### src/rtl/sm_div_pkg.sv
// Shared types and sign-magnitude helpers for the sequential sm_divider.
// Helpers work on values zero-extended to SM_MAX_W bits; w is the real operand width.
package sm_div_pkg;

  typedef enum logic [1:0] {
    IDLE = 2'd0,
    CALC = 2'd1,
    DONE = 2'd2
  } state_t;

  localparam int SM_MAX_W = 64;

  // True when the magnitude field (bits w-2:0) is zero, so negative zero counts as zero.
  function automatic logic sm_is_zero(input logic [SM_MAX_W-1:0] v, input int w);
    logic [SM_MAX_W-1:0] mask;
    mask = (SM_MAX_W'(1) << (w - 1)) - SM_MAX_W'(1);
    return (v & mask) == '0;
  endfunction

  function automatic logic [SM_MAX_W-1:0] sm_normalize(input logic [SM_MAX_W-1:0] v,
                                                       input int w);
    return sm_is_zero(v, w) ? '0 : v;
  endfunction

endpackage

### src/rtl/sm_divider_if.sv
// Request/result bundle for sm_divider, with the FSM state exposed for observation.
interface sm_divider_if
  import sm_div_pkg::*;
#(
  parameter int WIDTH = 8
);
  // Handshake: start is sampled only while idle or done; a/b are captured on that
  // accepting edge. busy is high throughout CALC, done pulses for exactly one cycle
  // and results plus flags hold until the next done.
  logic             start;
  logic [WIDTH-1:0] a;
  logic [WIDTH-1:0] b;
  logic             busy;
  logic             done;
  logic [WIDTH-1:0] quot;
  logic [WIDTH-1:0] rem;
  logic             dbz;
  logic             sf;
  logic             zf;
  state_t           state;

  modport master (
    output start, a, b,
    input  busy, done, quot, rem, dbz, sf, zf, state
  );

  modport slave (
    input  start, a, b,
    output busy, done, quot, rem, dbz, sf, zf, state
  );
endinterface

### src/rtl/sm_div_step.sv
// One combinational restoring-division iteration on an M-bit magnitude.
module sm_div_step #(
  parameter int M = 7
) (
  input  logic [M-1:0] r,
  input  logic         bit_in,
  input  logic [M-1:0] d,
  output logic [M-1:0] r_next,
  output logic         q
);
  logic [M:0]   r_sh;
  logic [M-1:0] diff;

  // r < d on entry, so a successful subtract always fits back into M bits.
  always_comb begin
    r_sh   = {r, bit_in};
    q      = (r_sh >= {1'b0, d});
    diff   = r_sh[M-1:0] - d;
    r_next = q ? diff : r_sh[M-1:0];
  end
endmodule

### src/rtl/sm_divider.sv
// Sequential sign-magnitude divider: truncated quotient and remainder, one bit per cycle.
module sm_divider
  import sm_div_pkg::*;
#(
  parameter int WIDTH = 8
) (
  input  logic         clk,
  input  logic         rst_n,
  sm_divider_if.slave  bus
);
  localparam int M  = WIDTH - 1;
  localparam int CW = $clog2(WIDTH);

  state_t           state;
  logic [CW-1:0]    cnt;
  logic [M-1:0]     dvd;
  logic [M-1:0]     rmd;
  logic [M-1:0]     dvs;
  logic             sa;
  logic             sb;
  logic             busy_q;
  logic             done_q;
  logic             dbz_q;
  logic             sf_q;
  logic             zf_q;
  logic [WIDTH-1:0] quot_q;
  logic [WIDTH-1:0] rem_q;

  logic             b_zero;
  logic [WIDTH-1:0] a_norm;
  logic [M-1:0]     rmd_next;
  logic             q_bit;
  logic [M-1:0]     quot_mag;
  logic             quot_sign;

  assign b_zero    = sm_is_zero(SM_MAX_W'(bus.b), WIDTH);
  assign a_norm    = WIDTH'(sm_normalize(SM_MAX_W'(bus.a), WIDTH));
  // Quotient bits enter dvd from the right as dividend bits leave from the left.
  assign quot_mag  = {dvd[M-2:0], q_bit};
  assign quot_sign = (sa ^ sb) & (|quot_mag);

  sm_div_step #(.M(M)) u_step (
    .r      (rmd),
    .bit_in (dvd[M-1]),
    .d      (dvs),
    .r_next (rmd_next),
    .q      (q_bit)
  );

  always_ff @(posedge clk or negedge rst_n) begin
    if (!rst_n) begin
      state  <= IDLE;
      cnt    <= '0;
      dvd    <= '0;
      rmd    <= '0;
      dvs    <= '0;
      sa     <= 1'b0;
      sb     <= 1'b0;
      busy_q <= 1'b0;
      done_q <= 1'b0;
      dbz_q  <= 1'b0;
      sf_q   <= 1'b0;
      zf_q   <= 1'b0;
      quot_q <= '0;
      rem_q  <= '0;
    end else begin
      case (state)
        IDLE, DONE: begin
          if (bus.start && b_zero) begin
            state  <= DONE;
            busy_q <= 1'b0;
            done_q <= 1'b1;
            dbz_q  <= 1'b1;
            sf_q   <= 1'b0;
            zf_q   <= 1'b1;
            quot_q <= '0;
            rem_q  <= a_norm;
          end else if (bus.start) begin
            state  <= CALC;
            busy_q <= 1'b1;
            done_q <= 1'b0;
            cnt    <= CW'(WIDTH - 1);
            dvd    <= bus.a[M-1:0];
            rmd    <= '0;
            dvs    <= bus.b[M-1:0];
            sa     <= bus.a[WIDTH-1];
            sb     <= bus.b[WIDTH-1];
          end else begin
            state  <= IDLE;
            busy_q <= 1'b0;
            done_q <= 1'b0;
          end
        end
        CALC: begin
          dvd <= quot_mag;
          rmd <= rmd_next;
          cnt <= cnt - CW'(1);
          if (cnt == CW'(1)) begin
            state  <= DONE;
            busy_q <= 1'b0;
            done_q <= 1'b1;
            dbz_q  <= 1'b0;
            sf_q   <= quot_sign;
            zf_q   <= ~(|quot_mag);
            quot_q <= {quot_sign, quot_mag};
            rem_q  <= {sa & (|rmd_next), rmd_next};
          end
        end
        default: begin
          state  <= IDLE;
          busy_q <= 1'b0;
          done_q <= 1'b0;
        end
      endcase
    end
  end

  assign bus.busy  = busy_q;
  assign bus.done  = done_q;
  assign bus.dbz   = dbz_q;
  assign bus.sf    = sf_q;
  assign bus.zf    = zf_q;
  assign bus.quot  = quot_q;
  assign bus.rem   = rem_q;
  assign bus.state = state;
endmodule

### src/flat_wrapper.sv
// flat-port wrapper written by rule: the top's interface ports become plain ports
module sm_divider_flat import sm_div_pkg::*;
#(
  parameter int WIDTH = 8
)
  (clk, rst_n, bus_start, bus_a, bus_b, bus_busy, bus_done, bus_quot, bus_rem, bus_dbz, bus_sf, bus_zf, bus_state);
  sm_divider_if #(.WIDTH(WIDTH)) bus_i ();
  input  logic clk;
  input  logic rst_n;
  input wire logic [$bits(bus_i.start)-1:0] bus_start;
  input wire logic [$bits(bus_i.a)-1:0] bus_a;
  input wire logic [$bits(bus_i.b)-1:0] bus_b;
  output wire logic [$bits(bus_i.busy)-1:0] bus_busy;
  output wire logic [$bits(bus_i.done)-1:0] bus_done;
  output wire logic [$bits(bus_i.quot)-1:0] bus_quot;
  output wire logic [$bits(bus_i.rem)-1:0] bus_rem;
  output wire logic [$bits(bus_i.dbz)-1:0] bus_dbz;
  output wire logic [$bits(bus_i.sf)-1:0] bus_sf;
  output wire logic [$bits(bus_i.zf)-1:0] bus_zf;
  output wire logic [$bits(bus_i.state)-1:0] bus_state;
  assign bus_i.start = bus_start;
  assign bus_i.a = bus_a;
  assign bus_i.b = bus_b;
  assign bus_busy = bus_i.busy;
  assign bus_done = bus_i.done;
  assign bus_quot = bus_i.quot;
  assign bus_rem = bus_i.rem;
  assign bus_dbz = bus_i.dbz;
  assign bus_sf = bus_i.sf;
  assign bus_zf = bus_i.zf;
  assign bus_state = bus_i.state;
  sm_divider #(.WIDTH(WIDTH)) u_core (.clk(clk), .rst_n(rst_n), .bus(bus_i));
endmodule
### config.mk
export PLATFORM = ihp-sg13g2
export DESIGN_NAME = sm_divider_flat
export DESIGN_NICKNAME = d
export VERILOG_FILES = /design/src/rtl/sm_div_pkg.sv /design/src/rtl/sm_divider_if.sv /design/src/rtl/sm_div_step.sv /design/src/rtl/sm_divider.sv /design/src/flat_wrapper.sv
export SDC_FILE = /design/constraint.sdc
export NUM_CORES = 1
export LEC_CHECK = 0
export BUFFER_PORTS_ARGS = -buffer_cell sg13g2_buf_2
export CAP_MARGIN = 30
export CORE_MARGIN = 25
export CORE_UTILIZATION = 51
export CTS_BUF_LIST = sg13g2_buf_16
export DETAILED_ROUTE_END_ITERATION = 8
export PLACE_DENSITY = 0.75
export SYNTH_ARGS = -nofsm -noshare
export SYNTH_HDL_FRONTEND = slang
export SYNTH_SLANG_ARGS = --single-unit
### constraint.sdc
create_clock -name clk -period 1.55 [get_ports clk]
set_clock_uncertainty 0.15 [all_clocks]
set_input_delay 0.155 -clock clk [delete_from_list [all_inputs] [get_ports clk]]
set_output_delay 0.155 -clock clk [all_outputs]
set_load 0.05 [all_outputs]
### ihp-sg13g2_excerpts/config.mk
# Some lines of ihp-sg13g2/config.mk
# A value set with ?= is a default, which the design's own settings replace.
export DONT_USE_CELLS += \
sg13g2_lgcp_1 \
sg13g2_sighold \
sg13g2_slgcp_1 \
sg13g2_dfrbp_2
export MIN_ROUTING_LAYER    ?= Metal2
export MAX_ROUTING_LAYER    ?= Metal5
### ihp-sg13g2_excerpts/tech.lef
# Some lines of ihp-sg13g2/lef/sg13g2_tech.lef
LAYER Metal2
  TYPE ROUTING ;
  DIRECTION VERTICAL ;
  PITCH 0.48 ;
  WIDTH 0.20 ;
END Metal2
LAYER Metal3
  TYPE ROUTING ;
  DIRECTION HORIZONTAL ;
  PITCH 0.42 ;
  WIDTH 0.20 ;
END Metal3
LAYER Metal4
  TYPE ROUTING ;
  DIRECTION VERTICAL ;
  PITCH 0.48 ;
  WIDTH 0.20 ;
END Metal4
LAYER Metal5
  TYPE ROUTING ;
  DIRECTION HORIZONTAL ;
  PITCH 0.42 ;
  WIDTH 0.20 ;
END Metal5
# Some lines of ihp-sg13g2/lef/sg13g2_stdcell.lef
SITE CoreSite
  CLASS CORE ;
  SIZE 0.48 BY 3.78 ;
END CoreSite
### ihp-sg13g2_excerpts/setRC.tcl
# Some lines of ihp-sg13g2/setRC.tcl
# kohm/um and pF/um, for estimates until the routed wires are extracted.
set_layer_rc -layer Metal2 -resistance 2.53519E-03 -capacitance 1.69121E-04
set_layer_rc -layer Metal3 -resistance 1.54329E-03 -capacitance 1.82832E-04
set_layer_rc -layer Metal4 -resistance 6.31424E-04 -capacitance 1.66454E-04
set_layer_rc -layer Metal5 -resistance 6.84051E-04 -capacitance 8.57431E-05
set_wire_rc -signal -resistance 2.07259E-03 -capacitance 1.73072E-04
set_wire_rc -clock -resistance 2.48603E-03 -capacitance 1.44812E-04
### ihp-sg13g2_excerpts/cells.lib
/* An excerpt, not the whole library; the values are those that the flow read. It holds, for a
   selection of cell families, the type with the most total area after synthesis. Some cells of the
   worst setup path after layout are included. Some of that path's arcs have their delay table, with
   only the index points near the path's slews and loads. Of an arc's conditions, only those that
   set its delay on the path are kept. Further tables are examples, with their first few index
   points only. Everything else is left out. */
/* ihp-sg13g2/lib/sg13g2_stdcell_typ_1p20V_25C.lib */
library (sg13g2_stdcell_typ_1p20V_25C) {
  delay_model : table_lookup;
  capacitive_load_unit (1,pf);
  leakage_power_unit : "1pW";
  time_unit : "1ns";
  voltage_unit : "1V";
  nom_temperature : 25;
  nom_voltage : 1.2;
  operating_conditions (sg13g2_stdcell_typ_1p20V_25C) {
    process : 1;
    temperature : 25;
    voltage : 1.2;
  }
  lu_table_template (TIMING_DELAY_7x7ds1) {
    variable_1 : input_net_transition;
    variable_2 : total_output_net_capacitance;
  }
  power_lut_template (passive_POWER_7x1ds1) {
    variable_1 : input_transition_time;
  }
  cell (sg13g2_a21o_1) {
    area : 12.7008;
    pin (X) {
      direction : "output";
      function : "((A1*A2)+B1)";
      timing () {
        related_pin : "B1";
        timing_sense : positive_unate;
        timing_type : combinational;
        when : "(A1 * !A2)";
        cell_fall (TIMING_DELAY_7x7ds1) {
          index_1 ("0.0186, 0.0966");
          index_2 ("0.001, 0.0234");
          values ( \
            "0.0901402, 0.154753", \
            "0.12255, 0.187535" \
          );
        }
      }
    }
    pin (A1) {
      direction : "input";
      capacitance : 0.00271758;
      rise_capacitance : 0.00270998;
      fall_capacitance : 0.00272519;
    }
    pin (A2) {
      direction : "input";
      capacitance : 0.00280734;
      rise_capacitance : 0.00285139;
      fall_capacitance : 0.00276328;
    }
    pin (B1) {
      direction : "input";
      capacitance : 0.00263163;
      rise_capacitance : 0.00269596;
      fall_capacitance : 0.00256731;
    }
  }
  cell (sg13g2_a21oi_1) {
    area : 9.072;
    cell_leakage_power : 114.477;
    pin (Y) {
      direction : "output";
      function : "!((A1*A2)+B1)";
    }
    pin (A1) {
      direction : "input";
      capacitance : 0.00301392;
      rise_capacitance : 0.00298592;
      fall_capacitance : 0.00304192;
    }
    pin (A2) {
      direction : "input";
      capacitance : 0.00304949;
      rise_capacitance : 0.00309582;
      fall_capacitance : 0.00300316;
    }
    pin (B1) {
      direction : "input";
      capacitance : 0.00287829;
      rise_capacitance : 0.0029488;
      fall_capacitance : 0.00280779;
    }
  }
  cell (sg13g2_buf_1) {
    area : 7.2576;
    pin (X) {
      direction : "output";
      function : "A";
      timing () {
        related_pin : "A";
        timing_sense : positive_unate;
        timing_type : combinational;
        cell_fall (TIMING_DELAY_7x7ds1) {
          index_1 ("0.0186, 0.0966");
          index_2 ("0.001, 0.0234, 0.039");
          values ( \
            "0.0526983, 0.107891, 0.142774", \
            "0.0854813, 0.142136, 0.177085" \
          );
        }
      }
    }
    pin (A) {
      direction : "input";
      capacitance : 0.00226339;
      rise_capacitance : 0.00229273;
      fall_capacitance : 0.00223405;
    }
  }
  cell (sg13g2_dfrbpq_1) {
    area : 48.9888;
    cell_leakage_power : 510.516;
    pin (Q) {
      direction : "output";
      function : "IQ";
    }
    pin (CLK) {
      direction : "input";
      capacitance : 0.00276968;
      rise_capacitance : 0.00296935;
      fall_capacitance : 0.00253673;
      internal_power () {
        rise_power (passive_POWER_7x1ds1) {
          index_1 ("0.0186, 0.0966, 0.174");
          values ( \
            "0.0110468, 0.0106605, 0.0106869" \
          );
        }
      }
    }
    pin (D) {
      direction : "input";
      capacitance : 0.00141962;
      rise_capacitance : 0.00140953;
      fall_capacitance : 0.00142972;
    }
    pin (RESET_B) {
      direction : "input";
      capacitance : 0.00508666;
      rise_capacitance : 0.00509659;
      fall_capacitance : 0.00507838;
    }
    ff (IQ,IQN) {
      clear : "RESET_B'";
      clocked_on : "CLK";
      next_state : "D";
    }
  }
  cell (sg13g2_nand3_1) {
    area : 9.072;
    cell_leakage_power : 87.1848;
    pin (Y) {
      direction : "output";
      function : "!(A*B*C)";
    }
    pin (A) {
      direction : "input";
      capacitance : 0.00287977;
      rise_capacitance : 0.00291574;
      fall_capacitance : 0.0028438;
    }
    pin (B) {
      direction : "input";
      capacitance : 0.00300949;
      rise_capacitance : 0.00311491;
      fall_capacitance : 0.00290407;
    }
    pin (C) {
      direction : "input";
      capacitance : 0.00297917;
      rise_capacitance : 0.00310025;
      fall_capacitance : 0.00285809;
    }
  }
  cell (sg13g2_nor2_2) {
    area : 10.8864;
    pin (Y) {
      direction : "output";
      function : "!(A+B)";
      timing () {
        related_pin : "A";
        timing_sense : negative_unate;
        timing_type : combinational;
        cell_fall (TIMING_DELAY_7x7ds1) {
          index_1 ("0.0966, 0.174, 0.3294");
          index_2 ("0.001, 0.0234, 0.039");
          values ( \
            "0.0488899, 0.091966, 0.11369", \
            "0.0630889, 0.119788, 0.147083", \
            "0.0821447, 0.160538, 0.196736" \
          );
        }
      }
    }
    pin (A) {
      direction : "input";
      capacitance : 0.00580332;
      rise_capacitance : 0.0057576;
      fall_capacitance : 0.00584904;
    }
    pin (B) {
      direction : "input";
      capacitance : 0.00560432;
      rise_capacitance : 0.00575112;
      fall_capacitance : 0.00545751;
    }
  }
  cell (sg13g2_o21ai_1) {
    area : 9.072;
    cell_leakage_power : 126.64;
    pin (Y) {
      direction : "output";
      function : "!((A1+A2)*B1)";
      timing () {
        related_pin : "A2";
        timing_sense : negative_unate;
        timing_type : combinational;
        cell_fall (TIMING_DELAY_7x7ds1) {
          index_1 ("0.0186, 0.0966, 0.174");
          index_2 ("0.001, 0.0234");
          values ( \
            "0.0393224, 0.133673", \
            "0.0625656, 0.168741", \
            "0.0752713, 0.197652" \
          );
        }
      }
    }
    pin (A1) {
      direction : "input";
      capacitance : 0.00337155;
      rise_capacitance : 0.00346418;
      fall_capacitance : 0.00327892;
    }
    pin (A2) {
      direction : "input";
      capacitance : 0.0033406;
      rise_capacitance : 0.00352754;
      fall_capacitance : 0.00315366;
    }
    pin (B1) {
      direction : "input";
      capacitance : 0.00320963;
      rise_capacitance : 0.00329962;
      fall_capacitance : 0.00311964;
    }
  }
  cell (sg13g2_xnor2_1) {
    area : 14.5152;
    cell_leakage_power : 194.767;
    pin (Y) {
      direction : "output";
      function : "!(A^B)";
    }
    pin (A) {
      direction : "input";
      capacitance : 0.00562179;
      rise_capacitance : 0.00565498;
      fall_capacitance : 0.0055886;
    }
    pin (B) {
      direction : "input";
      capacitance : 0.00508831;
      rise_capacitance : 0.00510961;
      fall_capacitance : 0.00506701;
    }
  }
}
# Cells and area after synthesis, for the excerpt's cell types
synth_cells_by_type:
  columns: ["lib_cell", "count", "area_um2"]
  rows:
  - ["dfrbpq_1", 46, 2253.5]
  - ["o21ai_1", 48, 435.5]
  - ["xnor2_1", 13, 188.7]
  - ["a21oi_1", 20, 181.4]
  - ["nand3_1", 20, 181.4]
  - ["a21o_1", 9, 114.3]
  - ["buf_1", 11, 79.8]
  - ["types not in the excerpt (24)", 130, 1224.3]
  - ["all cells", 297, 4658.9]

# Slew, load and delay along the final worst setup path
# With extracted wires. A load is pins plus wire; the timer also models wire resistance, so a delay can differ from the table's value at that load.
layout_path_start:
  kind: "register -> register"
  launch_clock_arrival_ns: 0.1583
layout_path_arcs:
  columns: ["lib_cell", "arc", "edges", "input_wire_delay_ns", "in_slew_ns", "load_pF", "cell_delay_ns", "t_out_ns"]
  rows:
  - ["dfrbpq_2", "CLK to Q", "rise to rise", 0.0000, 0.0217, 0.0185, 0.1963, 0.3546]
  - ["buf_1", "A to X", "rise to rise", 0.0001, 0.0500, 0.0072, 0.0814, 0.4361]
  - ["nand2b_1", "B to Y", "rise to fall", 0.0001, 0.0391, 0.0073, 0.0713, 0.5075]
  - ["o21ai_1", "A2 to Y", "fall to rise", 0.0001, 0.0557, 0.0123, 0.1533, 0.6609]
  - ["nand2b_1", "A_N to Y", "rise to rise", 0.0001, 0.1530, 0.0047, 0.1117, 0.7727]
  - ["o21ai_1", "A2 to Y", "rise to fall", 0.0000, 0.0429, 0.0116, 0.0931, 0.8659]
  - ["buf_1", "A to X", "fall to fall", 0.0000, 0.0844, 0.0064, 0.0938, 0.9597]
  - ["a221oi_1", "B2 to Y", "fall to rise", 0.0001, 0.0307, 0.0093, 0.1855, 1.1453]
  - ["xnor2_1", "A to Y", "rise to rise", 0.0001, 0.1780, 0.0140, 0.1856, 1.3310]
  - ["nor2_2", "A to Y", "rise to fall", 0.0001, 0.1511, 0.0091, 0.0779, 1.4090]
  - ["a21o_1", "B1 to X", "fall to fall", 0.0001, 0.0487, 0.0043, 0.1122, 1.5212]
  - ["mux2_1", "A1 to X", "fall to fall", 0.0000, 0.0316, 0.0021, 0.1061, 1.6273]
layout_capture:
  t_arrival_ns: 1.6274
  required_ns: 1.4426
  path_slack_ns: -0.1847

==> qor.txt <==
Skew-Pair Late Insertion Delay - 0.16 ns
Antenna violations before repair - 0
Final setup vio count - 18
WL Metal4 - 800 µm
Post-synthesis sequential area ratio - 0.4837
Largest cells by area after synthesis - dfrbpq_1 48%, o21ai_1 9.3%, xnor2_1 4.1%, a21oi_1 3.9%, nand3_1 3.9%
Final WL - 10,420 µm
Post-synthesis cell type count - 31
Share of the synthesized area in the top cell type - 0.4837
Fillers - 412
Drt wl/cell - 24.70 µm
Metal4 Resource Use GR - 0.004907
CP arrival - 1.63 ns
Multi-input gate area - 2126 µm²
Simple-gate share of the synthesized area - 0.1686
Port bufs - 41
Synthesized area per cell - 15.69 µm²
Prevailing post-synth register cell - dfrbpq_1
Area occupied by registers - 2261 µm²
CP Capture Type - flop
Worst endpoint required time - 1.44 ns
Leak - 0.2017 µW
WL Metal3 - 4351 µm
CP Class - reg2reg
Failing checks - negative setup slack
Dominant cell type by area after synthesis - dfrbpq_1
Well-Tap Cells - 0
Setup WS post-layout - -0.1847 ns
Compound-cell area share of the yosys netlist - 0.1974
Die area - 21,190 µm²
WL Metal2 - 5271 µm
Mux share of post-synthesis cell area - 0.03505
Die outline width - 145.6 µm
Crit start category - flop
Fin crit period - 1.735 ns
Hold depth - 3
Metal3 usage - 0.1050
Post-Route Hold Slack - 0.01410 ns
Worst slew pin tran - 0.2320 ns
Die H - 145.6 µm
TNS Setup - -1.706 ns
Detail Placement HPWL - 8109 µm
Initial drt markers - 209
Synthesized net count - 316
Top-Level Pins - 42
Area grow syn2layout - 31.11%
Clk sinks - 46
Routed Antenna Nets - 0
R2r endpoint - u_core.bus.rem[0]
Period utilization - 1.119
Hold_sp - bus_b[2]
Xor and xnor area share after synthesis - 0.04362
WHS Endpoint - u_core.dvs[2]
Fin nets - 436
Total power - 7465 µW
Clk pin slew, worst setup/hold paths - 0.02 ns
GP Congestion - 0.5059
Vias - 2,503
Vias per cell - 5.931
Commonest non-fill, non-tap cells in the layout - 61 x buf_1, 56 x buf_2, 48 x o21ai_1
Achievable Freq - 576.5 MHz
Slew Limit Fails - 0
Max H-tree Level - 3
Starting Density - 0.5404
Total CTS buffers - 9
Layer with the highest usage - Metal2
# DRC - 0
Commonest non-fill, non-tap cell in the layout - buf_1
Rows - 24
Metal2 Usage GRT - 0.1715
Relative slew slack - 0.9075
Status - complete, but fails checks
Largest fanout on the critical path - 4
Fin util - 0.7085
Crit path from - u_core.rmd[1]
Crit path cell chain - buf_1, nand2b_1, o21ai_1, nand2b_1, o21ai_1, buf_1, a221oi_1, xnor2_1, nor2_2, a21o_1, mux2_1
Pwr dens - 1222 nW/µm²
Root buffer selected by CTS - buf_16
Reg2Reg Depth - 11
Maxcap violations - 0
Vias in the first global route - 2,600
Final Cell Area - 6109 µm²
Largest family of logic cells by synthesized area - compound AO/OA/AOI/OAI gates
CP peak stage delay - 0.20 ns
Max-fanout violation count - 0
Dpl cell area - 5429 µm²
Final hold vios - 0
Post-Synthesis Cells - 297
CORE AREA - 8622 µm²
CTS max path bufs - 2
Worst path slowest cell - dfrbpq_2
Reg-to-reg startpoint - u_core.rmd[1]
Share of post-route cells with drive strength above 1 - 0.2204
Flop-to-flop setup slack - -0.18 ns
DRT Pass-1 Iters - 4
Largest net degree at the start of global routing - 9
Global-route wire length before repair - 16,390 µm
#FFs+latches synth - 46
Hold Crit Class - in2reg
GR Overflow Total - 0
# diodes - 0
VDD IR max - 18.82 mV
RSZ-0062 raised after global routing - yes
Gr usage total - 0.06833
Yosys warning count - 1
TritonCTS clock tree - done
Synth Cell Area - 4659 µm²
[critical path: cells and delay by family, from the launching register on]
family / cells / cell delay [ns]
AO/OA/AOI/OAI: 4 / 0.54
XOR/XNOR: 1 / 0.19
buffers and inverters: 2 / 0.17
flip-flops: 1 / 0.20
multiplexers: 1 / 0.11
AND/OR/NAND/NOR: 3 / 0.26
[cell families after synthesis]
| logic type | after synthesis |
|---|---|
| AND/OR/NAND/NOR | 89 |
| AO/OA/AOI/OAI | 93 |
| XOR/XNOR | 14 |
| multiplexers | 9 |
| flip-flops | 46 |
| buffers and inverters | 46 |
[per-layer routing]
metal,vias up,share of wire
Metal1,1305,-
Metal2,1086,0.51
Metal3,112,0.42
Metal4,0,0.077
Metal5,-,0
[registers in the layout, indices dropped and copies added, names as in the netlist]
signal / count
u_core.bus.quot: 8
u_core.bus.rem: 8
u_core.dvd: 7
u_core.dvs: 7
u_core.rmd: 7
u_core.cnt: 3
u_core.bus.dbz: 1
u_core.bus.done: 1
u_core.bus.state: 1
u_core.bus.zf: 1
u_core.sa: 1
u_core.sb: 1
[timing repair]
| action | 4_1_cts | 5_1_grt |
|---|---|---|
| setup endpoints to repair | 15 | 21 |
| cloned | 0 | 0 |
| resized for setup | 10 | 19 |
| pin swaps | 9 | 14 |
| hold buffers | 1 | 0 |
| setup buffers | 8 | 7 |
| hold endpoints to repair | 1 | 0 |
[report_power, final]
part | switching, µW | internal (µW) | total (µW)
clock | 373 | 856 | 1230
sequential | 254 | 2400 | 2660
combinational | 2020 | 1550 | 3580
[worst max path at each step]
| stage | endpoint | slack [ns] | depth (start not counted) |
|---|---|---|---|
| after floorplan | u_core.bus.rem[5] | -0.02 | 10 |
| after global placement | u_core.bus.rem[0] | -0.06 | 10 |
| after detailed placement | u_core.bus.rem[5] | -0.1 | 9 |
| after CTS | u_core.bus.rem[0] | -0.09 | 11 |
| after global routing | u_core.bus.rem[0] | -0.30 | 11 |
| final | u_core.bus.rem[0] | -0.18 | 11 |
[stage by stage]
stage | std cells | worst slack (ns)
6_report | 422 | -0.1847
5_1_grt | 422 | -0.2954
4_1_cts | 417 | -0.09413
3_5_place_dp | 393 | -0.09647
3_3_place_gp | 392 | -0.06210
2_1_floorplan | 297 | -0.01752
[layout make-up]
class                   count  share of cell area
repair buffers            125              0.1809
flip-flops and latches     46              0.3701
multi-input cells         205              0.3481
inverters                  30             0.02792
clock buffers               9             0.06683
clock inverters             7            0.006237
[cell usage after synthesis, types with 2 or more instances]
cell type,number
a21o_1,9
a21oi_1,20
a221oi_1,2
a22oi_1,12
and2_1,5
and3_1,3
buf_1,11
buf_4,2
buf_8,2
dfrbpq_1,46
inv_1,29
mux2_1,9
nand2_1,22
nand2b_1,9
nand3_1,20
nor2_1,9
nor2b_1,8
nor3_1,3
nor4_1,4
o21ai_1,48
or2_1,2
xnor2_1,13
No activity file was read; power rests on OpenSTA's default activity.
